[src/rtl/rr_arb_mux_pkg.sv]
// rtl/rr_arb_mux_pkg.sv - shared constants and sizing helpers for the arbitrated mux family
//
// Purpose : arbitration mode constants and index-width helpers, shared by the
//           arbitrated mux, its interface and its priority picker.
// Ports   : none (package).

package rr_arb_mux_pkg;

    localparam int ARB_RR    = 0;
    localparam int ARB_FIXED = 1;

    // Ceiling log2; clog2(1) = 0.
    function automatic int clog2(input int n);
        int r;
        r = 0;
        while ((1 << r) < n) begin
            r++;
        end
        return r;
    endfunction

    // Select/index width. Never below one bit so a single-channel build still
    // has a legal out_sel/force_sel vector.
    function automatic int sel_width(input int n);
        return (clog2(n) < 1) ? 1 : clog2(n);
    endfunction

endpackage

[src/rtl/rr_arb_mux_if.sv]
// rtl/rr_arb_mux_if.sv - handshake bundle between N sources, the arbitrated mux and one sink
//
// Purpose : groups the per-channel inputs, the force controls and the registered
//           output handshake of rr_arb_mux.
// Signals : in_valid/in_data/in_ready  N_CH source channels (channel i at [i*WIDTH +: WIDTH])
//           force_en/force_sel         software-forced channel select
//           out_valid/out_data/out_sel registered output word and its source index
//           out_ready                  sink accept
// Modports: slave  - the mux itself
//           master - the environment driving sources and sink

interface rr_arb_mux_if
    import rr_arb_mux_pkg::*;
#(
    parameter int WIDTH = 32,
    parameter int N_CH  = 4
);
    localparam int SEL_W = sel_width(N_CH);

    logic [N_CH-1:0]       in_valid;
    logic [N_CH*WIDTH-1:0] in_data;
    logic [N_CH-1:0]       in_ready;
    logic                  force_en;
    logic [SEL_W-1:0]      force_sel;
    logic                  out_valid;
    logic [WIDTH-1:0]      out_data;
    logic [SEL_W-1:0]      out_sel;
    logic                  out_ready;

    modport slave (
        input  in_valid, in_data, force_en, force_sel, out_ready,
        output in_ready, out_valid, out_data, out_sel
    );

    modport master (
        output in_valid, in_data, force_en, force_sel, out_ready,
        input  in_ready, out_valid, out_data, out_sel
    );

endinterface

[src/rtl/rr_priority_pick.sv]
// rtl/rr_priority_pick.sv - combinational rotating priority encoder
//
// Purpose : picks the first set request at or after index 'start', wrapping
//           from N_CH-1 back to 0.
// Ports   : req   [N_CH]  request vector
//           start [SEL_W] first index to consider (must be < N_CH)
//           grant [N_CH]  one-hot winner, zero when no request
//           idx   [SEL_W] encoded winner, zero when no request

module rr_priority_pick
    import rr_arb_mux_pkg::*;
#(
    parameter int N_CH = 4,
    localparam int SEL_W = sel_width(N_CH)
) (
    input  logic [N_CH-1:0]  req,
    input  logic [SEL_W-1:0] start,
    output logic [N_CH-1:0]  grant,
    output logic [SEL_W-1:0] idx
);

    // The request vector is laid out twice; positions below 'start' in the
    // lower copy are masked, so a plain lowest-bit search over the doubled
    // vector gives the wrap-around order without any rotate logic.
    logic [2*N_CH-1:0] dbl;
    logic              found;

    always_comb begin
        dbl   = {req, req};
        found = 1'b0;
        idx   = '0;
        for (int i = 0; i < 2*N_CH; i++) begin
            if (!found && dbl[i] && (i >= int'(start))) begin
                found = 1'b1;
                idx   = SEL_W'(i % N_CH);
            end
        end
    end

    always_comb begin
        grant = '0;
        for (int j = 0; j < N_CH; j++) begin
            grant[j] = found && (idx == SEL_W'(j));
        end
    end

endmodule

[src/rtl/rr_arb_mux.sv]
// rtl/rr_arb_mux.sv - N-channel valid/ready mux with round-robin, fixed or forced select
//
// Purpose : arbitrates N_CH sources onto one registered output word.
//           ARB_MODE = ARB_RR rotates priority after each grant; ARB_FIXED
//           always favours the lowest index; force_en overrides both.
// Ports   : clk    rising-edge clock
//           reset  asynchronous, active-high
//           bus    rr_arb_mux_if.slave (sources, force controls, output handshake)

module rr_arb_mux
    import rr_arb_mux_pkg::*;
#(
    parameter int WIDTH    = 32,
    parameter int N_CH     = 4,
    parameter int ARB_MODE = ARB_RR
) (
    input  logic          clk,
    input  logic          reset,
    rr_arb_mux_if.slave   bus
);

    localparam int SEL_W = sel_width(N_CH);

    logic [SEL_W-1:0] ptr;
    logic [SEL_W-1:0] start;
    logic             load;
    logic [N_CH-1:0]  pick_grant;
    logic [SEL_W-1:0] pick_idx;
    logic [N_CH-1:0]  force_grant;
    logic [N_CH-1:0]  grant;
    logic [SEL_W-1:0] gsel;
    logic             take;
    logic [WIDTH-1:0] sel_data;

    // Output register can take a word when empty or being drained this cycle.
    assign load  = ~bus.out_valid | bus.out_ready;
    assign start = (ARB_MODE == ARB_FIXED) ? '0 : ptr;

    rr_priority_pick #(
        .N_CH (N_CH)
    ) u_pick (
        .req   (bus.in_valid),
        .start (start),
        .grant (pick_grant),
        .idx   (pick_idx)
    );

    // An out-of-range force_sel matches no channel, so it yields no grant.
    always_comb begin
        force_grant = '0;
        for (int i = 0; i < N_CH; i++) begin
            if (int'(bus.force_sel) == i) begin
                force_grant[i] = bus.in_valid[i];
            end
        end
    end

    always_comb begin
        grant = '0;
        gsel  = '0;
        if (load && !reset) begin
            if (bus.force_en) begin
                grant = force_grant;
                gsel  = bus.force_sel;
            end else begin
                grant = pick_grant;
                gsel  = pick_idx;
            end
        end
    end

    assign take         = |grant;
    assign bus.in_ready = grant;

    // One-hot AND-OR select keeps the data path free of a variable part-select.
    always_comb begin
        sel_data = '0;
        for (int i = 0; i < N_CH; i++) begin
            if (grant[i]) begin
                sel_data = sel_data | bus.in_data[i*WIDTH +: WIDTH];
            end
        end
    end

    always_ff @(posedge clk or posedge reset) begin
        if (reset) begin
            bus.out_valid <= 1'b0;
            bus.out_data  <= '0;
            bus.out_sel   <= '0;
        end else if (load) begin
            bus.out_valid <= take;
            if (take) begin
                bus.out_data <= sel_data;
                bus.out_sel  <= gsel;
            end
        end
    end

    // Pointer moves only on arbitrated round-robin grants; forced grants
    // leave the rotation where it was.
    always_ff @(posedge clk or posedge reset) begin
        if (reset) begin
            ptr <= '0;
        end else if (take && !bus.force_en && (ARB_MODE == ARB_RR)) begin
            ptr <= (gsel == SEL_W'(N_CH - 1)) ? '0 : gsel + 1'b1;
        end
    end

endmodule
[src/flat_wrapper.sv]
// flat-port wrapper written by rule: the top's interface ports become plain ports
module rr_arb_mux_flat import rr_arb_mux_pkg::*;
#(
    parameter int WIDTH    = 32,
    parameter int N_CH     = 4,
    parameter int ARB_MODE = ARB_RR
)
  (clk, reset, bus_in_valid, bus_in_data, bus_force_en, bus_force_sel, bus_out_ready, bus_in_ready, bus_out_valid, bus_out_data, bus_out_sel);
  rr_arb_mux_if #(.WIDTH(WIDTH), .N_CH(N_CH)) bus_i ();
  input  logic clk;
  input  logic reset;
  input wire logic [$bits(bus_i.in_valid)-1:0] bus_in_valid;
  input wire logic [$bits(bus_i.in_data)-1:0] bus_in_data;
  input wire logic [$bits(bus_i.force_en)-1:0] bus_force_en;
  input wire logic [$bits(bus_i.force_sel)-1:0] bus_force_sel;
  input wire logic [$bits(bus_i.out_ready)-1:0] bus_out_ready;
  output wire logic [$bits(bus_i.in_ready)-1:0] bus_in_ready;
  output wire logic [$bits(bus_i.out_valid)-1:0] bus_out_valid;
  output wire logic [$bits(bus_i.out_data)-1:0] bus_out_data;
  output wire logic [$bits(bus_i.out_sel)-1:0] bus_out_sel;
  assign bus_i.in_valid = bus_in_valid;
  assign bus_i.in_data = bus_in_data;
  assign bus_i.force_en = bus_force_en;
  assign bus_i.force_sel = bus_force_sel;
  assign bus_i.out_ready = bus_out_ready;
  assign bus_in_ready = bus_i.in_ready;
  assign bus_out_valid = bus_i.out_valid;
  assign bus_out_data = bus_i.out_data;
  assign bus_out_sel = bus_i.out_sel;
  rr_arb_mux #(.WIDTH(WIDTH), .N_CH(N_CH), .ARB_MODE(ARB_MODE)) u_core (.clk(clk), .reset(reset), .bus(bus_i));
endmodule
[config.mk]
export PLATFORM = asap7
export DESIGN_NAME = rr_arb_mux_flat
export DESIGN_NICKNAME = d
export VERILOG_FILES = /design/src/rtl/rr_arb_mux_pkg.sv /design/src/rtl/rr_arb_mux_if.sv /design/src/rtl/rr_priority_pick.sv /design/src/rtl/rr_arb_mux.sv /design/src/flat_wrapper.sv
export SDC_FILE = /design/constraint.sdc
export NUM_CORES = 1
export LEC_CHECK = 0
export ABC_AREA = 1
export BUFFER_PORTS_ARGS = -buffer_cell BUFx4_ASAP7_75t_R
export CORE_MARGIN = 1
export CORE_UTILIZATION = 44
export CORNER = BC
export CTS_CLUSTER_SIZE = 8
export DETAILED_ROUTE_END_ITERATION = 8
export GPL_ROUTABILITY_DRIVEN = 0
export HOLD_SLACK_MARGIN = 3.0
export PLACE_DENSITY = 0.77
export SYNTH_ARGS = -nofsm -noshare
export SYNTH_HDL_FRONTEND = slang
export SYNTH_SLANG_ARGS = --single-unit
[constraint.sdc]
# times in ps, capacitances in fF
create_clock -name clk -period 250 [get_ports clk]
set_clock_uncertainty 15 [all_clocks]
set_input_delay 50 -clock clk [delete_from_list [all_inputs] [get_ports clk]]
set_output_delay 50 -clock clk [all_outputs]
set_load 1 [all_outputs]
[asap7_excerpts/config.mk]
# Excerpt of asap7/config.mk
# A value set with ?= is a default, which the design's own settings replace.
export DONT_USE_CELLS          = *x1p*_ASAP7* *xp*_ASAP7*
export DONT_USE_CELLS          += SDF* ICG*
export IO_PLACER_H             ?= M4
export IO_PLACER_V             ?= M5
export PLACE_DENSITY ?= 0.60
export MIN_ROUTING_LAYER       ?= M2
export MIN_CLK_ROUTING_LAYER   ?= M4
export MAX_ROUTING_LAYER       ?= M7
[asap7_excerpts/tech.lef]
# Excerpt of asap7/lef/asap7_tech_1x_201209.lef
LAYER M1
  TYPE ROUTING ;
  DIRECTION VERTICAL ;
  PITCH 0.036 ;
  WIDTH 0.018 ;
END M1
LAYER M2
  TYPE ROUTING ;
  DIRECTION HORIZONTAL ;
  WIDTH 0.018 ;
  PITCH 0.045 0.036 ;
END M2
LAYER M3
  TYPE ROUTING ;
  DIRECTION VERTICAL ;
  PITCH 0.036 ;
  WIDTH 0.018 ;
END M3
LAYER M4
  TYPE ROUTING ;
  DIRECTION HORIZONTAL ;
  PITCH 0.048 ;
  WIDTH 0.024 ;
END M4
LAYER M5
  TYPE ROUTING ;
  DIRECTION VERTICAL ;
  PITCH 0.048 ;
  WIDTH 0.024 ;
END M5
LAYER M6
  TYPE ROUTING ;
  DIRECTION HORIZONTAL ;
  PITCH 0.064 ;
  WIDTH 0.032 ;
END M6
LAYER M7
  TYPE ROUTING ;
  DIRECTION VERTICAL ;
  PITCH 0.064 ;
  WIDTH 0.032 ;
  TYPE ROUTING ;
  DIRECTION VERTICAL ;
END M7
# Excerpt of asap7/lef/asap7sc7p5t_28_R_1x_220121a.lef
SITE asap7sc7p5t
  CLASS CORE ;
  SIZE 0.054 BY 0.270 ;
END asap7sc7p5t
[asap7_excerpts/setRC.tcl]
# Excerpt of asap7/setRC.tcl
# Resistance in kohm and capacitance in fF, per um of wire. Final timing uses extracted values instead.
set_layer_rc -layer M2 -resistance 4.62311E-02 -capacitance 1.84542E-01
set_layer_rc -layer M3 -resistance 3.63251E-02 -capacitance 1.53955E-01
set_layer_rc -layer M4 -resistance 2.03083E-02 -capacitance 1.89434E-01
set_layer_rc -layer M5 -resistance 1.93005E-02 -capacitance 1.71593E-01
set_layer_rc -layer M6 -resistance 1.18619E-02 -capacitance 1.76146E-01
set_layer_rc -layer M7 -resistance 1.25311E-02 -capacitance 1.47030E-01
set_wire_rc -signal -resistance 3.23151E-02 -capacitance 1.73323E-01
set_wire_rc -clock -resistance 5.13971E-02 -capacitance 1.44549E-01
[asap7_excerpts/cells.lib]
/* An excerpt, not the whole library; the values are those that the flow read. It holds, for a
   selection of cell families, the type with the most instances after synthesis of run 1. Some cells
   of the worst setup path after synthesis of run 1 are included. Delay tables are given for some
   arcs of that path. Further tables are examples, with their first few index points only. All files
   have the units and conditions of the first. Other cells, attributes and tables are omitted. */
/* asap7/lib/NLDM/asap7sc7p5t_INVBUF_RVT_FF_nldm_220122.lib.gz */
library (asap7sc7p5t_INVBUF_RVT_FF_nldm_211120) {
  delay_model : table_lookup;
  capacitive_load_unit (1,ff);
  leakage_power_unit : "1pW";
  time_unit : "1ps";
  voltage_unit : "1V";
  nom_temperature : 0;
  nom_voltage : 0.77;
  operating_conditions (PVT_0P77V_0C) {
    process : 1;
    temperature : 0;
    voltage : 0.77;
  }
  lu_table_template (delay_template_7x7_x1) {
    variable_1 : input_net_transition;
    variable_2 : total_output_net_capacitance;
  }
  cell (BUFx6f_ASAP7_75t_R) {
    area : 0.1458;
    pin (Y) {
      direction : output;
      function : "A";
      max_capacitance : 184.32;
      timing () {
        related_pin : "A";
        timing_sense : positive_unate;
        timing_type : combinational;
        cell_fall (delay_template_7x7_x1) {
          index_1 ("5, 10, 20, 40, 80, 160, 320");
          index_2 ("2.88, 5.76, 11.52, 23.04, 46.08, 92.16, 184.32");
          values ( \
            "11.6621, 13.293, 16.0337, 20.8956, 30.1405, 48.369, 84.7359", \
            "13.3651, 14.9841, 17.745, 22.5971, 31.841, 50.0699, 86.4332", \
            "16.4406, 18.0847, 20.795, 25.6444, 34.9128, 53.1437, 89.5148", \
            "20.8547, 22.59, 25.426, 30.38, 39.6808, 57.9089, 94.2168", \
            "27.0463, 28.9333, 31.9833, 37.1106, 46.4456, 64.7215, 101.006", \
            "35.7222, 37.8226, 41.1084, 46.4533, 55.8543, 74.0139, 110.301", \
            "48.2373, 50.5824, 54.2681, 60.1279, 69.7688, 87.9994, 124.265" \
          );
        }
      }
    }
    pin (A) {
      direction : input;
      capacitance : 1.33316;
      rise_capacitance : 1.33316;
      fall_capacitance : 1.32962;
    }
  }
  cell (INVx1_ASAP7_75t_R) {
    area : 0.04374;
    leakage_power () {
      value : 32.6162;
    }
    pin (Y) {
      direction : output;
      function : "!A";
      max_capacitance : 46.08;
    }
    pin (A) {
      direction : input;
      capacitance : 0.683716;
      rise_capacitance : 0.683678;
      fall_capacitance : 0.683716;
    }
  }
}
/* asap7/lib/NLDM/asap7sc7p5t_OA_RVT_FF_nldm_211120.lib.gz */
library (asap7sc7p5t_OA_RVT_FF_nldm_211120) {
  lu_table_template (delay_template_7x7_x1) {
    variable_1 : input_net_transition;
    variable_2 : total_output_net_capacitance;
  }
  cell (OAI21x1_ASAP7_75t_R) {
    area : 0.11664;
    pin (Y) {
      direction : output;
      function : "(!A1 * !A2) + (!B)";
      max_capacitance : 46.08;
      timing () {
        related_pin : "A1";
        timing_sense : negative_unate;
        timing_type : combinational;
        cell_fall (delay_template_7x7_x1) {
          index_1 ("5, 10, 20, 40, 80, 160, 320");
          index_2 ("0.72, 1.44, 2.88, 5.76, 11.52, 23.04, 46.08");
          values ( \
            "5.76011, 7.29546, 10.2493, 16.0363, 27.5401, 50.4655, 96.3125", \
            "6.50992, 8.20331, 11.2231, 17.0461, 28.5725, 51.5101, 97.3531", \
            "7.56468, 9.48916, 12.9308, 18.9553, 30.5535, 53.5439, 99.3023", \
            "8.97011, 11.4134, 15.4485, 22.4005, 34.5899, 57.5673, 103.347", \
            "10.5055, 13.7112, 18.9404, 27.3377, 41.3182, 65.6091, 111.536", \
            "11.6569, 15.9235, 22.8045, 33.9155, 51.1717, 79.2584, 127.177", \
            "11.543, 17.2271, 26.591, 41.3114, 63.7565, 98.2684, 155.139" \
          );
        }
      }
    }
    pin (A1) {
      direction : input;
      capacitance : 1.23921;
      rise_capacitance : 1.23921;
      fall_capacitance : 1.22492;
    }
    pin (A2) {
      direction : input;
      capacitance : 1.07892;
      rise_capacitance : 1.07761;
      fall_capacitance : 1.07892;
    }
    pin (B) {
      direction : input;
      capacitance : 1.37889;
      rise_capacitance : 1.37827;
      fall_capacitance : 1.37889;
    }
  }
}
/* asap7/lib/NLDM/asap7sc7p5t_SIMPLE_RVT_FF_nldm_211120.lib.gz */
library (asap7sc7p5t_SIMPLE_RVT_FF_nldm_250407) {
  lu_table_template (delay_template_7x7) {
    variable_1 : input_net_transition;
    variable_2 : total_output_net_capacitance;
  }
  power_lut_template (power_template_7x7) {
    variable_1 : input_transition_time;
    variable_2 : total_output_net_capacitance;
  }
  cell (AND3x1_ASAP7_75t_R) {
    area : 0.08748;
    cell_leakage_power : 64.4823;
    leakage_power () {
      value : 64.4823;
    }
    pin (Y) {
      direction : output;
      function : "(A * B * C)";
      max_capacitance : 46.08;
    }
    pin (A) {
      direction : input;
      capacitance : 0.653322;
      rise_capacitance : 0.652422;
      fall_capacitance : 0.653322;
    }
    pin (B) {
      direction : input;
      capacitance : 0.612447;
      rise_capacitance : 0.612447;
      fall_capacitance : 0.601276;
    }
    pin (C) {
      direction : input;
      capacitance : 0.645417;
      rise_capacitance : 0.645417;
      fall_capacitance : 0.633478;
    }
  }
  cell (NAND2x1_ASAP7_75t_R) {
    area : 0.08748;
    cell_leakage_power : 73.0228;
    leakage_power () {
      value : 73.0228;
    }
    pin (Y) {
      direction : output;
      function : "(!A) + (!B)";
      max_capacitance : 46.08;
      timing () {
        related_pin : "A";
        timing_sense : negative_unate;
        timing_type : combinational;
        cell_rise (delay_template_7x7) {
          index_1 ("5, 10, 20, 40, 80, 160, 320");
          index_2 ("0.72, 1.44, 2.88, 5.76, 11.52, 23.04, 46.08");
          values ( \
            "7.75494, 9.7572, 13.6493, 21.2951, 36.4812, 66.7706, 127.311", \
            "9.39398, 11.4082, 15.3268, 23.0008, 38.2052, 68.507, 129.047", \
            "12.2943, 14.6909, 18.764, 26.4519, 41.6977, 72.0438, 132.584", \
            "16.4925, 19.5726, 24.8797, 33.49, 48.736, 79.0879, 139.679", \
            "22.6271, 26.6672, 33.6571, 44.9163, 62.784, 93.2773, 153.858", \
            "31.9254, 37.2873, 46.4897, 61.2265, 84.8613, 121.191, 182.38", \
            "47.13, 54.009, 65.6682, 85.2453, 116.418, 164.373, 238.201" \
          );
        }
      }
      internal_power () {
        related_pin : "B";
        rise_power (power_template_7x7) {
          index_1 ("5, 10");
          index_2 ("0.72, 1.44, 2.88");
          values ( \
            "0.258992, 0.283162, 0.305277", \
            "0.236216, 0.257186, 0.281577" \
          );
        }
      }
    }
    pin (A) {
      direction : input;
      capacitance : 1.07898;
      rise_capacitance : 1.07898;
      fall_capacitance : 1.04531;
    }
    pin (B) {
      direction : input;
      capacitance : 1.08055;
      rise_capacitance : 1.07894;
      fall_capacitance : 1.08055;
    }
  }
}
/* asap7/lib/NLDM/asap7sc7p5t_SEQ_RVT_FF_nldm_220123.lib */
library (asap7sc7p5t_SEQ_RVT_FF_nldm_220123) {
  power_lut_template (passive_power_template_7x1) {
    variable_1 : input_transition_time;
  }
  cell (DFFASRHQNx1_ASAP7_75t_R) {
    area : 0.37908;
    leakage_power () {
      value : 190.671;
    }
    pin (QN) {
      direction : output;
      function : "IQN";
      max_capacitance : 46.08;
    }
    pin (CLK) {
      direction : input;
      capacitance : 0.503152;
      rise_capacitance : 0.503152;
      fall_capacitance : 0.502958;
      internal_power () {
        when : "(!D * !RESETN * !SETN * !QN)";
        rise_power (passive_power_template_7x1) {
          index_1 ("5, 10");
          values ( \
            "0.3345, 0.32966" \
          );
        }
      }
    }
    pin (D) {
      direction : input;
      capacitance : 0.623429;
      rise_capacitance : 0.623429;
      fall_capacitance : 0.620511;
    }
    pin (RESETN) {
      direction : input;
      capacitance : 0.802909;
      rise_capacitance : 0.802909;
      fall_capacitance : 0.800303;
    }
    pin (SETN) {
      direction : input;
      capacitance : 1.16446;
      rise_capacitance : 1.16211;
      fall_capacitance : 1.16446;
    }
    ff (IQN,IQNN) {
      clear : "!SETN";
      clocked_on : "CLK";
      next_state : "!D";
      preset : "!RESETN";
    }
  }
}
# The excerpt's cells in the synthesized netlist of run 1
[synth_cells_by_type]
columns = ["lib_cell", "count", "total_area_um2"]
rows = [
  ["NAND2x1", 87, 7.611],
  ["INVx1", 71, 3.106],
  ["AND3x1", 54, 4.724],
  ["DFFASRHQNx1", 37, 14.026],
  ["OAI21x1", 30, 3.499],
  ["BUFx6f", 4, 0.583],
  ["types not in the excerpt (16)", 146, 15.017],
  ["total", 429, 48.566],
]

# Slew, load and delay along the worst setup path after synthesis of run 1
# No wires, ideal clock.
[synth_path_start]
kind = "flip-flop to flip-flop"
launch_clk_at_ps = 0.0
[synth_path_arcs]
columns = ["lib_cell", "pins", "edges", "input_slew_ps", "load_cap_fF", "arc_delay_ps", "t_out_ps"]
rows = [
  ["DFFASRHQNx1", "CLK->QN", "rise->fall", 0.0, 4.68, 51.3, 51.3],
  ["OAI21x1", "A2->Y", "fall->rise", 35.4, 3.30, 20.9, 72.1],
  ["NAND2x1", "B->Y", "rise->fall", 28.6, 1.71, 11.8, 83.9],
  ["AOI21x1", "A2->Y", "fall->rise", 15.5, 3.16, 16.4, 100.3],
  ["INVx1", "A->Y", "rise->fall", 24.4, 1.05, 9.2, 109.5],
  ["NAND2x1", "A->Y", "fall->rise", 11.0, 1.24, 11.2, 120.6],
  ["OAI21x1", "A1->Y", "rise->fall", 13.4, 4.12, 14.3, 135.0],
  ["NAND2x1", "B->Y", "fall->rise", 23.5, 2.02, 15.4, 150.4],
  ["NAND3x1", "C->Y", "rise->fall", 18.9, 2.02, 11.4, 161.8],
  ["BUFx6f", "A->Y", "fall->fall", 17.8, 7.23, 18.1, 179.9],
  ["BUFx6f", "A->Y", "fall->fall", 9.8, 5.71, 14.9, 194.8],
  ["OR2x2", "B->Y", "fall->fall", 8.3, 1.08, 16.6, 211.4],
  ["NAND2x1", "B->Y", "fall->rise", 7.3, 0.62, 6.7, 218.0],
]
[synth_path_end]
arrival_time_ps = 218.0
required_ps = 220.0
setup_slack_ps = 2.0

==> impl_metrics.sql, run 1 <==
INSERT INTO impl_metrics (metric_group, metric, value, unit) VALUES
('setup_path', 'setup.worst_path.end', 'bus_in_ready[1]', ''),
('setup_path', 'timing.rr.end', 'u_core.bus.out_data[7]$_DFFE_PP0P_', ''),
('setup_path', 'cpPeakStageDelay', '58', 'ps'),
('pwr', 'vdd_ir_drop_max', '0.00836', 'V'),
('yosys', 'ys_dominant_reg_cell', 'DFFASRHQNx1', ''),
('setup_path', 'worst_path_most_repeated_cell', 'OAI21x1', ''),
('clocking', 'tritoncts_clock_tree', 'done', ''),
('timing', 'tightest_slew', '75.8', 'ps'),
('final_layout', 'post_route_cells_drive_above_1_share', '42.9', '%'),
('clocking', 'h-tree-depth', '2', ''),
('setup_path', 'path_cells', 'OAI21x1 > NAND2x2 > NOR2x1 > INVx1 > OAI21x1 > OAI21x1 > NAND2x2 > INVx3 > BUFx6f', ''),
('timing', 'report.final.setup_viol', '41', ''),
('clocking', 'max-clock-path-buffers', '2', ''),
('routing', 'routedWlPerCell', '1.70', 'µm'),
('routing', 'number_of_nets_still_failing_antenna_checks_after_routing', '0', ''),
('final_layout', 'filler_cell_count', '604', ''),
('setup_path', 'ff2ff_path_depth', '12', ''),
('timing', 'fin_crit_sh', '112', '%'),
('yosys', 'synth_top_cells_by_area', 'DFFASRHQNx1, NAND2x1, AND3x1, NOR3x1, OAI21x1', ''),
('setup_path', 'cp_slowest_cell', 'DFFASRHQNx1', ''),
('pwr', 'p_leak', '47.3', 'nW'),
('timing', 'finalWorstPathRequiredPeriod', '280', 'ps'),
('final_layout', 'postLayoutCoreUtil', '69.4', '%'),
('setup_path', 'crit_type', 'reg -> out', ''),
('final_layout', 'fin_nets', '810', ''),
('run_status', 'violations', 'setup timing', ''),
('clocking', 'clkTransAtPathRegs', '26', 'ps'),
('die', 'io_pins', '177', ''),
('setup_path', 'worst_setup_path_start_kind', 'flop', ''),
('yosys', 'synthCells', '429', ''),
('final_layout', 'design_area', '74.5', 'µm²'),
('die', 'floorplan.die.height', '12.5', 'µm'),
('routing', 'drt_first_iter_violations', '42', ''),
('die', 'initial_core_util', '45.2', '%'),
('worst_hold_path', 'hold_path_class', 'in -> async', ''),
('die', 'design.die.area', '156', 'µm²'),
('yosys', 'synth_top_area_cell', 'DFFASRHQNx1', ''),
('die', 'placeableCoreArea', '107', 'µm²'),
('grt', 'grt_pass1_vias', '4446', ''),
('routing', 'post_drt_via_cell_ratio', '5.83', ''),
('yosys', 'synth-seq-area-share', '28.9', '%'),
('setup_path', 'setup.worst_path.start', 'u_core.ptr[1]$_DFFE_PP0P_', ''),
('timing', 'fmaxAchievable', '3570', 'MHz'),
('grt', 'grt_first_pass_wirelength', '2020', 'µm'),
('final_layout', 'diode_count', '0', ''),
('grt', 'track_usage', '10.1', '%'),
('yosys', 'yosysTopAreaCellShare', '28.9', '%'),
('timing', 'hold_violations', '0', ''),
('die', 'die-width', '12.5', 'µm'),
('yosys', 'synth_warnings', '1', ''),
('yosys', 'postSynth.asyncResetShare', '100', '%'),
('routing', 'drt_pre_antenna_iters', '2', ''),
('setup_path', 'worst-r2r-setup-slack', '-14', 'ps'),
('clocking', 'tritoncts_num_sinks', '37', ''),
('clocking', 'numCtsBuffers', '5', ''),
('yosys', 'synth.cell_area', '48.6', 'µm²'),
('timing', 'timing.final.max_slew_violations', '0', ''),
('placed_design', 'dp_hpwl', '1040', 'µm'),
('routing', 'routed-via-count', '4370', ''),
('routing', 'drc_errors', '0', ''),
('placed_design', 'placement.setup.worst_slack', '-8.12', 'ps'),
('job', 'cap_viol_max_count', '0', ''),
('run_status', 'result_of_the_run', 'complete, but fails checks', ''),
('clocking', 'clock_latency', '39', 'ps'),
('placed_design', 'buffer_ports.inserted', '176', ''),
('setup_path', 'critical_path_arrival', '215', 'ps'),
('timing', 'layout_setup_ws', '-30.2', 'ps'),
('timing', 'rsz0062_at_grt', 'yes', ''),
('grt', 'grt_start_max_net_pins', '43', ''),
('clocking', 'cts_root_buffer', 'BUFx2', ''),
('yosys', 'postSynthAreaPerCell', '0.113', 'µm²');
how the worst min path moves through the flow:
stage	startpoint	end	slack [ps]
after CTS	reset	u_core.bus.out_valid$_DFFE_PP0P_	14
after global routing	bus_out_ready	u_core.bus.out_valid$_DFFE_PP0P_	12
after floorplan	u_core.bus.out_sel[0]$_DFFE_PP0P_	u_core.bus.out_sel[0]$_DFFE_PP0P_	22
final	reset	u_core.ptr[0]$_DFFE_PP0P_	14
after global placement	u_core.bus.out_sel[0]$_DFFE_PP0P_	u_core.bus.out_sel[0]$_DFFE_PP0P_	23
after detailed placement	u_core.bus.out_sel[0]$_DFFE_PP0P_	u_core.bus.out_sel[0]$_DFFE_PP0P_	23
final cells by class:
type	instances	area [µm²]	area share [%]
Multi-Input combinational cell	293	29.4	39.4
Timing Repair Buffer	222	23.2	31.1
Sequential cell	37	14.0	18.8
Inverter	76	3.44	4.62
Tap cell	76	2.22	2.97
Tie cell	37	1.62	2.17
Clock buffer	7	0.612	0.821
Clock inverter	1	0.0729	0.0978
metal layers:
layer / vias to the layer above / global-route usage, % / wire [µm]
M1: 1776 / - / -
M2: 2183 / 21.0 / 413
M3: 317 / 19.6 / 574
M4: 94 / 4.92 / 192
M5: 0 / 4.07 / 95
M6: 0 / 0 / 0
M7: - / 0 / 0
registers in the layout, indices dropped and copies added (netlist names):
| register | cells |
|---|---|
| u_core.bus.out_data | 32 |
| u_core.ptr | 2 |
| u_core.bus.out_valid | 1 |
| u_core.bus.out_sel | 2 |
critical path: cells and delay by family (launching register included):
| family | cells | cell delay [ps] |
|---|---|---|
| flip-flops | 1 | 58 |
| AND/OR/NAND/NOR | 3 | 43 |
| AO/OA/AOI/OAI | 3 | 40 |
| buffers and inverters | 3 | 33 |
cells in the mapped netlist, types with 2 or more instances:
cell type / count
NAND2x1: 87
INVx1: 71
AND3x1: 54
DFFASRHQNx1: 37
OR2x2: 32
OAI21x1: 30
NOR3x1: 24
NOR2x1: 21
AOI21x1: 20
BUFx2: 16
AND2x2: 13
INVx2: 5
BUFx6f: 4
AO21x1: 3
BUFx3: 2
NAND2x2: 2
OA21x2: 2
OR4x1: 2
power breakdown:
| group | leakage, nW | internal (mW) | switching, mW |
|---|---|---|---|
| clock | 0.462 | 0.0522 | 0.0759 |
| sequential | 4.30 | 0.387 | 0.0670 |
| combinational | 42.5 | 0.553 | 0.437 |
| total | 47.3 | 0.992 | 0.580 |
through the flow:
step           cells  setup TNS (ps)  hold slack (ps)  power (mW)
2_1_floorplan    465               0             21.9        1.03
3_3_place_gp     723           -68.4             23.2        1.38
3_5_place_dp     723            -181             23.1        1.38
4_1_cts          746            -606             13.9        1.57
5_1_grt          749            -903             12.2        1.64
6_report         749            -488             13.9        1.57
kinds of logic after synthesis:
group                     Yosys count  synth area share [%]
AOI/OAI and AO/OA                  55                  13.0
xor gates and xnor gates            1                 0.330
DFF                                37                  28.9
other                               1                0.0901
buffers and inverters              98                  11.0
and+or+nand+nor                   237                  46.8
cells in the final DEF (no fill, tap or decap), drive strengths merged:
| cell | count |
|---|---|
| NOR2 | 21 |
| AND4 | 1 |
| AND2 | 13 |
| AOI21 | 20 |
| NOR3 | 24 |
| TIEHI | 37 |
| OR4 | 2 |
| OA21 | 2 |
| NAND3 | 1 |
| AND3 | 54 |
| BUF | 229 |
| INV | 77 |
| AO21 | 3 |
| OR2 | 32 |
| OAI21 | 30 |
| NAND2 | 89 |
| DFFASRHQN | 37 |
| XNOR2 | 1 |
repair_timing:
action                                  CTS  global route
setup buffers                            11             4
endpoints found under the setup margin   39            41
pin swaps                                11             9
resized for setup                        22             6
endpoints found under the hold margin     5             0
cloned                                    3             0
hold buffers                              1             0
Power figures use the tool's default switching activity.
==> run 2, diff against run 1 <==
- CORE_ASPECT_RATIO: unset -> 1.75
==> impl_metrics.sql, run 2 (synthesis gave the netlist of run 1 again) <==
INSERT INTO impl_metrics (metric_group, metric, value, unit) VALUES
('grt', 'grt_start_max_net_pins', '44', ''),
('routing', 'post_drt_via_cell_ratio', '5.64', ''),
('final_layout', 'max_reg_flops', '32', ''),
('pwr', 'power.density_cell_area', '21700', 'mW/mm²'),
('clocking', 'h-tree-depth', '2', ''),
('routing', 'drt_first_iter_violations', '68', ''),
('die', 'io_pins', '177', ''),
('routing', 'routed-via-count', '4436', ''),
('job', 'cap_viol_max_count', '0', ''),
('clocking', 'tritoncts_clock_tree', 'done', ''),
('routing', 'drc_errors', '0', ''),
('run_status', 'result_of_the_run', 'complete, but fails checks', ''),
('timing', 'layout_setup_ws', '-38.0', 'ps'),
('grt', 'grt_overflow', '0', ''),
('grt', 'grt_first_pass_wirelength', '2200', 'µm'),
('timing', 'report.final.setup_viol', '41', ''),
('routing', 'routedWlPerCell', '1.80', 'µm'),
('die', 'die-width', '9.94', 'µm'),
('final_layout', 'layout-area-overhead-vs-synth', '59.6', '%'),
('final_layout', 'postLayoutCoreUtil', '71.4', '%'),
('setup_path', 'worst_setup_path_start_kind', 'flop', ''),
('setup_path', 'path_cells', 'OAI21x1 > NAND2x2 > NOR2x1 > NAND2x1 > NAND2x1 > OAI21x1 > NAND2x1 > INVx1 > BUFx4f', ''),
('grt', 'track_usage', '11.2', '%'),
('run_status', 'violations', 'setup timing', ''),
('routing', 'drt-total-wl', '1410', 'µm'),
('clocking', 'clock_latency', '42', 'ps'),
('pwr', 'p_leak', '49.8', 'nW'),
('placed_design', 'buffer_ports.inserted', '176', ''),
('clocking', 'cts_root_buffer', 'BUFx4', ''),
('routing', 'number_of_nets_still_failing_antenna_checks_after_routing', '0', ''),
('setup_path', 'cp_slowest_cell', 'DFFASRHQNx1', ''),
('final_layout', 'largest-register', 'u_core.bus.out_data', ''),
('setup_path', 'critical_path_rt', '185', 'ps'),
('die', 'design.die.area', '158', 'µm²'),
('clocking', 'max-clock-path-buffers', '2', ''),
('timing', 'finalWorstPathRequiredPeriod', '288', 'ps'),
('timing', 'timing.max_slew.rel_slack', '71.0', '%'),
('timing', 'timing.final.max_slew_violations', '0', ''),
('clocking', 'tritoncts_num_sinks', '37', ''),
('routing', 'drt_pre_antenna_iters', '4', ''),
('worst_hold_path', 'hold_path_class', 'in -> async', ''),
('timing', 'worst_hold_slack', '8.61', 'ps'),
('clocking', 'clkTransAtPathRegs', '18', 'ps'),
('grt', 'grt_pass1_vias', '4737', ''),
('die', 'initial_core_util', '44.7', '%'),
('setup_path', 'critical_path_arrival', '223', 'ps'),
('setup_path', 'cpPeakStageDelay', '58', 'ps'),
('pwr', 'vdd_ir_drop_max', '0.00516', 'V'),
('setup_path', 'crit_type', 'reg -> out', ''),
('setup_path', 'cp-end-kind', 'primary output', ''),
('final_layout', 'diode_count', '0', ''),
('pwr', 'power', '1.68', 'mW'),
('die', 'floorplan.die.height', '15.9', 'µm'),
('clocking', 'numCtsBuffers', '5', ''),
('final_layout', 'post_route_cells_drive_above_1_share', '44.2', '%'),
('die', 'fp-row-count', '51', ''),
('final_layout', 'fin_nets', '821', ''),
('timing', 'tightest_slew', '92.9', 'ps'),
('final_layout', 'reg_top3', 'u_core.bus.out_data x32, u_core.bus.out_sel x2, u_core.ptr x2', ''),
('final_layout', 'filler_cell_count', '619', ''),
('final_layout', 'final_common_cell', 'BUFx4', ''),
('placed_design', 'dp_hpwl', '1140', 'µm'),
('timing', 'fin_crit_sh', '115', '%'),
('die', 'placeableCoreArea', '109', 'µm²'),
('timing', 'rsz0062_at_grt', 'yes', ''),
('final_layout', 'final_cell_mix', 'BUFx4, NAND2x1, INVx1', ''),
('setup_path', 'worst_path_most_repeated_cell', 'NAND2x1', ''),
('setup_path', 'critical_path_peak_fanout', '4', ''),
('timing', 'hold_violations', '0', ''),
('timing', 'finalSetupTns', '-1167', 'ps'),
('timing', 'fmaxAchievable', '3470', 'MHz');
## run 2: cell type report
type,instances,area [µm²],share of cell area (%)
Clock buffer,7,0.919,1.18
Clock inverter,1,0.102,0.132
Inverter,76,3.41,4.40
Multi-Input combinational cell,293,29.7,38.3
Sequential cell,37,14.0,18.1
Tap cell,102,2.97,3.84
Tie cell,37,1.62,2.09
Timing Repair Buffer,233,24.8,32.0
## run 2: worst paths after layout
check	from	endpoint	slack, ps	depth (start not counted)
max	u_core.ptr[1]$_DFFE_PP0P_	bus_in_ready[2]	-38	9
min	reset	u_core.bus.out_data[28]$_DFFE_PP0P_	9	3
max reg2reg	u_core.ptr[1]$_DFFE_PP0P_	u_core.bus.out_data[14]$_DFFE_PP0P_	-32	14
min reg2reg	u_core.bus.out_sel[0]$_DFFE_PP0P_	u_core.bus.out_sel[0]$_DFFE_PP0P_	25	1
max in group asynchronous	reset	u_core.bus.out_data[5]$_DFFE_PP0P_	149	4
min in group clk	bus_out_ready	u_core.bus.out_valid$_DFFE_PP0P_	14	3
## run 2: worst max-delay path, delay by kind of cell, from the launching register on
kind            cells  cell delay, ps
compound gates      2              33
simple gates        5              60
flops               1              58
buf+inv             2              27
## run 2: metrics by stage
step           worst slack [ps]  std cells  area [µm²]
2_1_floorplan              1.95        465        50.1
3_3_place_gp              -13.2        753        72.7
3_5_place_dp              -15.8        753        72.7
4_1_cts                   -38.3        783        77.0
5_1_grt                   -45.0        786        77.5
6_report                  -38.0        786        77.5
## run 2: per-layer routing
layer	vias up	part of all wire, %	GRT usage, %	routed length (µm)
M2	2253	29	19.6	406
M3	257	52	24.8	735
M5	0	12	7.24	171
M4	130	7.0	2.94	99
M6	0	0	0	0
M7	-	0	0	0
M1	1796	-	-	-
## run 2: repair_timing
item	4_1_cts	5_1_grt
pin swaps	25	29
hold buffers	1	0
setup buffers	16	4
endpoints found under the setup margin	37	41
hold endpoints to repair	3	0
gates cloned	6	1
gates resized for setup	32	7
## run 2: where the power goes
group          switching [mW]  internal (mW)  leakage (nW)
Combinational           0.452          0.591          44.6
Clock                  0.0817         0.0960         0.843
Sequential             0.0701          0.387          4.30
==> run 3, diff against run 2 <==
- BUFFER_PORTS_ARGS: -buffer_cell BUFx4_ASAP7_75t_R -> unset
- CORE_UTILIZATION: 44 -> 55
- DONT_BUFFER_PORTS: unset -> 1
- PLACE_DENSITY: 0.77 -> 0.74
==> impl_metrics.sql, run 3 (synthesis gave the netlist of run 1 again) <==
INSERT INTO impl_metrics (metric_group, metric, value, unit) VALUES
('placed_design', 'cell_area_placed', '52.9', 'µm²'),
('setup_path', 'crit_type', 'reg -> out', ''),
('grt', 'track_usage', '10.7', '%'),
('clocking', 'tritoncts_num_sinks', '37', ''),
('routing', 'post_drt_via_cell_ratio', '6.28', ''),
('routing', 'm3RoutedLength', '531', 'µm'),
('routing', 'drc_errors', '0', ''),
('routing', 'wl_m2', '305', 'µm'),
('final_layout', 'design_area', '55.6', 'µm²'),
('job', 'cap_viol_max_count', '0', ''),
('die', 'design.die.area', '131', 'µm²'),
('run_status', 'result_of_the_run', 'complete, but fails checks', ''),
('grt', 'grt_overflow', '0', ''),
('setup_path', 'worst_path_most_repeated_cell', 'OAI21x1', ''),
('worst_hold_path', 'hold_path_class', 'in -> async', ''),
('setup_path', 'cpLargestDelayFamily', 'flip-flops', ''),
('setup_path', 'critical_path_rt', '185', 'ps'),
('timing', 'report.final.setup_viol', '41', ''),
('routing', 'highest_layer', 'M5', ''),
('run_status', 'violations', 'setup timing', ''),
('setup_path', 'worst_setup_path_start_kind', 'flop', ''),
('setup_path', 'worst-r2r-setup-slack', '-25', 'ps'),
('clocking', 'clock_latency', '42', 'ps'),
('setup_path', 'cpPeakStageDelay', '56', 'ps'),
('placed_design', 'dp_hpwl', '910', 'µm'),
('final_layout', 'reg_top3', 'u_core.bus.out_data x32, u_core.bus.out_sel x2, u_core.ptr x2', ''),
('die', 'floorplan.die.height', '14.4', 'µm'),
('final_layout', 'final_cell_mix', 'NAND2x1, INVx1, AND3x1', ''),
('timing', 'layout_setup_ws', '-26.1', 'ps'),
('clocking', 'tritoncts_clock_tree', 'done', ''),
('timing', 'tightest_slew', '93.5', 'ps'),
('timing', 'fmaxAchievable', '3620', 'MHz'),
('timing', 'timing.max_slew.rel_slack', '70.8', '%'),
('final_layout', 'largest-register', 'u_core.bus.out_data', ''),
('clocking', 'max-clock-path-buffers', '2', ''),
('grt', 'grt_pass1_vias', '3798', ''),
('setup_path', 'rr_startpoint', 'u_core.ptr[1]$_DFFE_PP0P_', ''),
('final_layout', 'layout-area-overhead-vs-synth', '14.5', '%'),
('final_layout', 'final_common_cell', 'NAND2x1', ''),
('die', 'placeableCoreArea', '85.9', 'µm²'),
('timing', 'timing.final.max_slew_violations', '0', ''),
('pwr', 'p_leak', '32.3', 'nW'),
('routing', 'number_of_nets_still_failing_antenna_checks_after_routing', '0', ''),
('timing', 'rsz0062_at_grt', 'yes', ''),
('clocking', 'numCtsBuffers', '5', ''),
('routing', 'm4WireLength', '157', 'µm'),
('clocking', 'h-tree-depth', '2', ''),
('clocking', 'cts_root_buffer', 'BUFx4', ''),
('die', 'fp-row-count', '45', ''),
('setup_path', 'ff2ff_path_depth', '12', ''),
('timing', 'hold_violations', '0', ''),
('routing', 'routedWlPerCell', '1.96', 'µm'),
('setup_path', 'critical_path_peak_fanout', '7', ''),
('pwr', 'vdd_ir_drop_max', '0.00562', 'V'),
('grt', 'grt_start_max_net_pins', '38', ''),
('die', 'io_pins', '177', ''),
('setup_path', 'path_cells', 'OAI21x1 > NAND2x2 > NOR2x1 > INVx1 > OAI21x1 > OAI21x1 > NAND2x2 > INVx5', ''),
('timing', 'finalWorstPathRequiredPeriod', '276', 'ps'),
('final_layout', 'post_route_cells_drive_above_1_share', '21.1', '%'),
('timing', 'fin_crit_sh', '110', '%'),
('die', 'initial_core_util', '56.5', '%'),
('clocking', 'clkTransAtPathRegs', '17', 'ps'),
('routing', 'routed-via-count', '3626', ''),
('die', 'die-width', '9.10', 'µm'),
('final_layout', 'postLayoutCoreUtil', '64.7', '%'),
('placed_design', 'buffer_ports.inserted', '0', ''),
('setup_path', 'cp-end-kind', 'primary output', ''),
('pwr', 'power.density_cell_area', '23700', 'mW/mm²'),
('final_layout', 'fin_nets', '624', ''),
('final_layout', 'diode_count', '0', ''),
('grt', 'grt_first_pass_wirelength', '1760', 'µm'),
('routing', 'drt-total-wl', '1130', 'µm'),
('routing', 'drt_first_iter_violations', '41', ''),
('setup_path', 'timing.rr.end', 'u_core.bus.out_data[15]$_DFFE_PP0P_', ''),
('setup_path', 'critical_path_buffers_and_inverters', '2', ''),
('final_layout', 'max_reg_flops', '32', ''),
('setup_path', 'critical_path_cell_count', '8', ''),
('routing', 'drt_pre_antenna_iters', '4', ''),
('setup_path', 'cp_slowest_cell', 'DFFASRHQNx1', ''),
('setup_path', 'critical_path_arrival', '211', 'ps');
[run 3: cell type report]
class / instances / area, µm²
clock buffers: 8 / 1.05
fillers: 477 / 30.3
inverters: 76 / 3.47
multi-input cells: 293 / 29.4
flip-flops and latches: 37 / 14.0
well taps: 90 / 2.62
tie cells: 37 / 1.62
repair buffers: 35 / 3.40
repair inverters: 1 / 0.0583
[run 3: report_power, final]
group	switching (mW)	internal (mW)	total (mW)
clock network	0.0737	0.107	0.180
logic	0.383	0.297	0.680
registers	0.0677	0.388	0.456
total	0.525	0.791	1.32
[run 3: worst register-to-register path, stage by stage, from the launching register on]
cell	delay, ps
DFFASRHQNx1	56
OAI21x1	18
NAND2x2	21
NOR2x1	15
INVx1	10
OAI21x1	9
OAI21x1	13
NAND2x2	12
BUFx3	24
BUFx6f	20
OAI21x1	23
NOR3x1	12
NAND2x1	11
[run 3: how the worst max path moves through the flow]
stage,from,to,slack (ps)
floorplan,u_core.ptr[1]$_DFFE_PP0P_,u_core.bus.out_data[0]$_DFFE_PP0P_,2
global placement,u_core.ptr[1]$_DFFE_PP0P_,u_core.bus.out_data[18]$_DFFE_PP0P_,-7
detailed placement,u_core.ptr[1]$_DFFE_PP0P_,u_core.bus.out_data[18]$_DFFE_PP0P_,-13
CTS,u_core.ptr[1]$_DFFE_PP0P_,bus_in_ready[1],-29
global route,u_core.ptr[1]$_DFFE_PP0P_,bus_in_ready[1],-33
finish,u_core.ptr[1]$_DFFE_PP0P_,bus_in_ready[1],-26
[run 3: repair_timing]
action	4_1_cts	5_1_grt
gates cloned	2	0
pin swaps	11	5
hold endpoints to repair	4	0
setup buffers	9	2
setup endpoints to repair	39	41
gates resized for setup	10	0
hold buffers	4	0
[run 3: metal layers]
layer / up-vias / GRT usage, %
M1: 1403 / -
M2: 1819 / 18.5
M3: 290 / 21.7
M4: 114 / 5.16
M5: 0 / 7.28
M6: 0 / 0
M7: - / 0
[run 3: through the flow]
step	worst slack, ps	hold WS (ps)	std cells	TNS [ps]	power [mW]
floorplan	1.95	21.9	465	0	1.03
global placement	-6.58	23.0	552	-39.9	1.10
detailed placement	-12.9	23.5	552	-178	1.11
CTS	-28.6	3.20	575	-761	1.32
global route	-33.2	3.13	577	-1095	1.37
finish	-26.1	2.16	577	-794	1.32
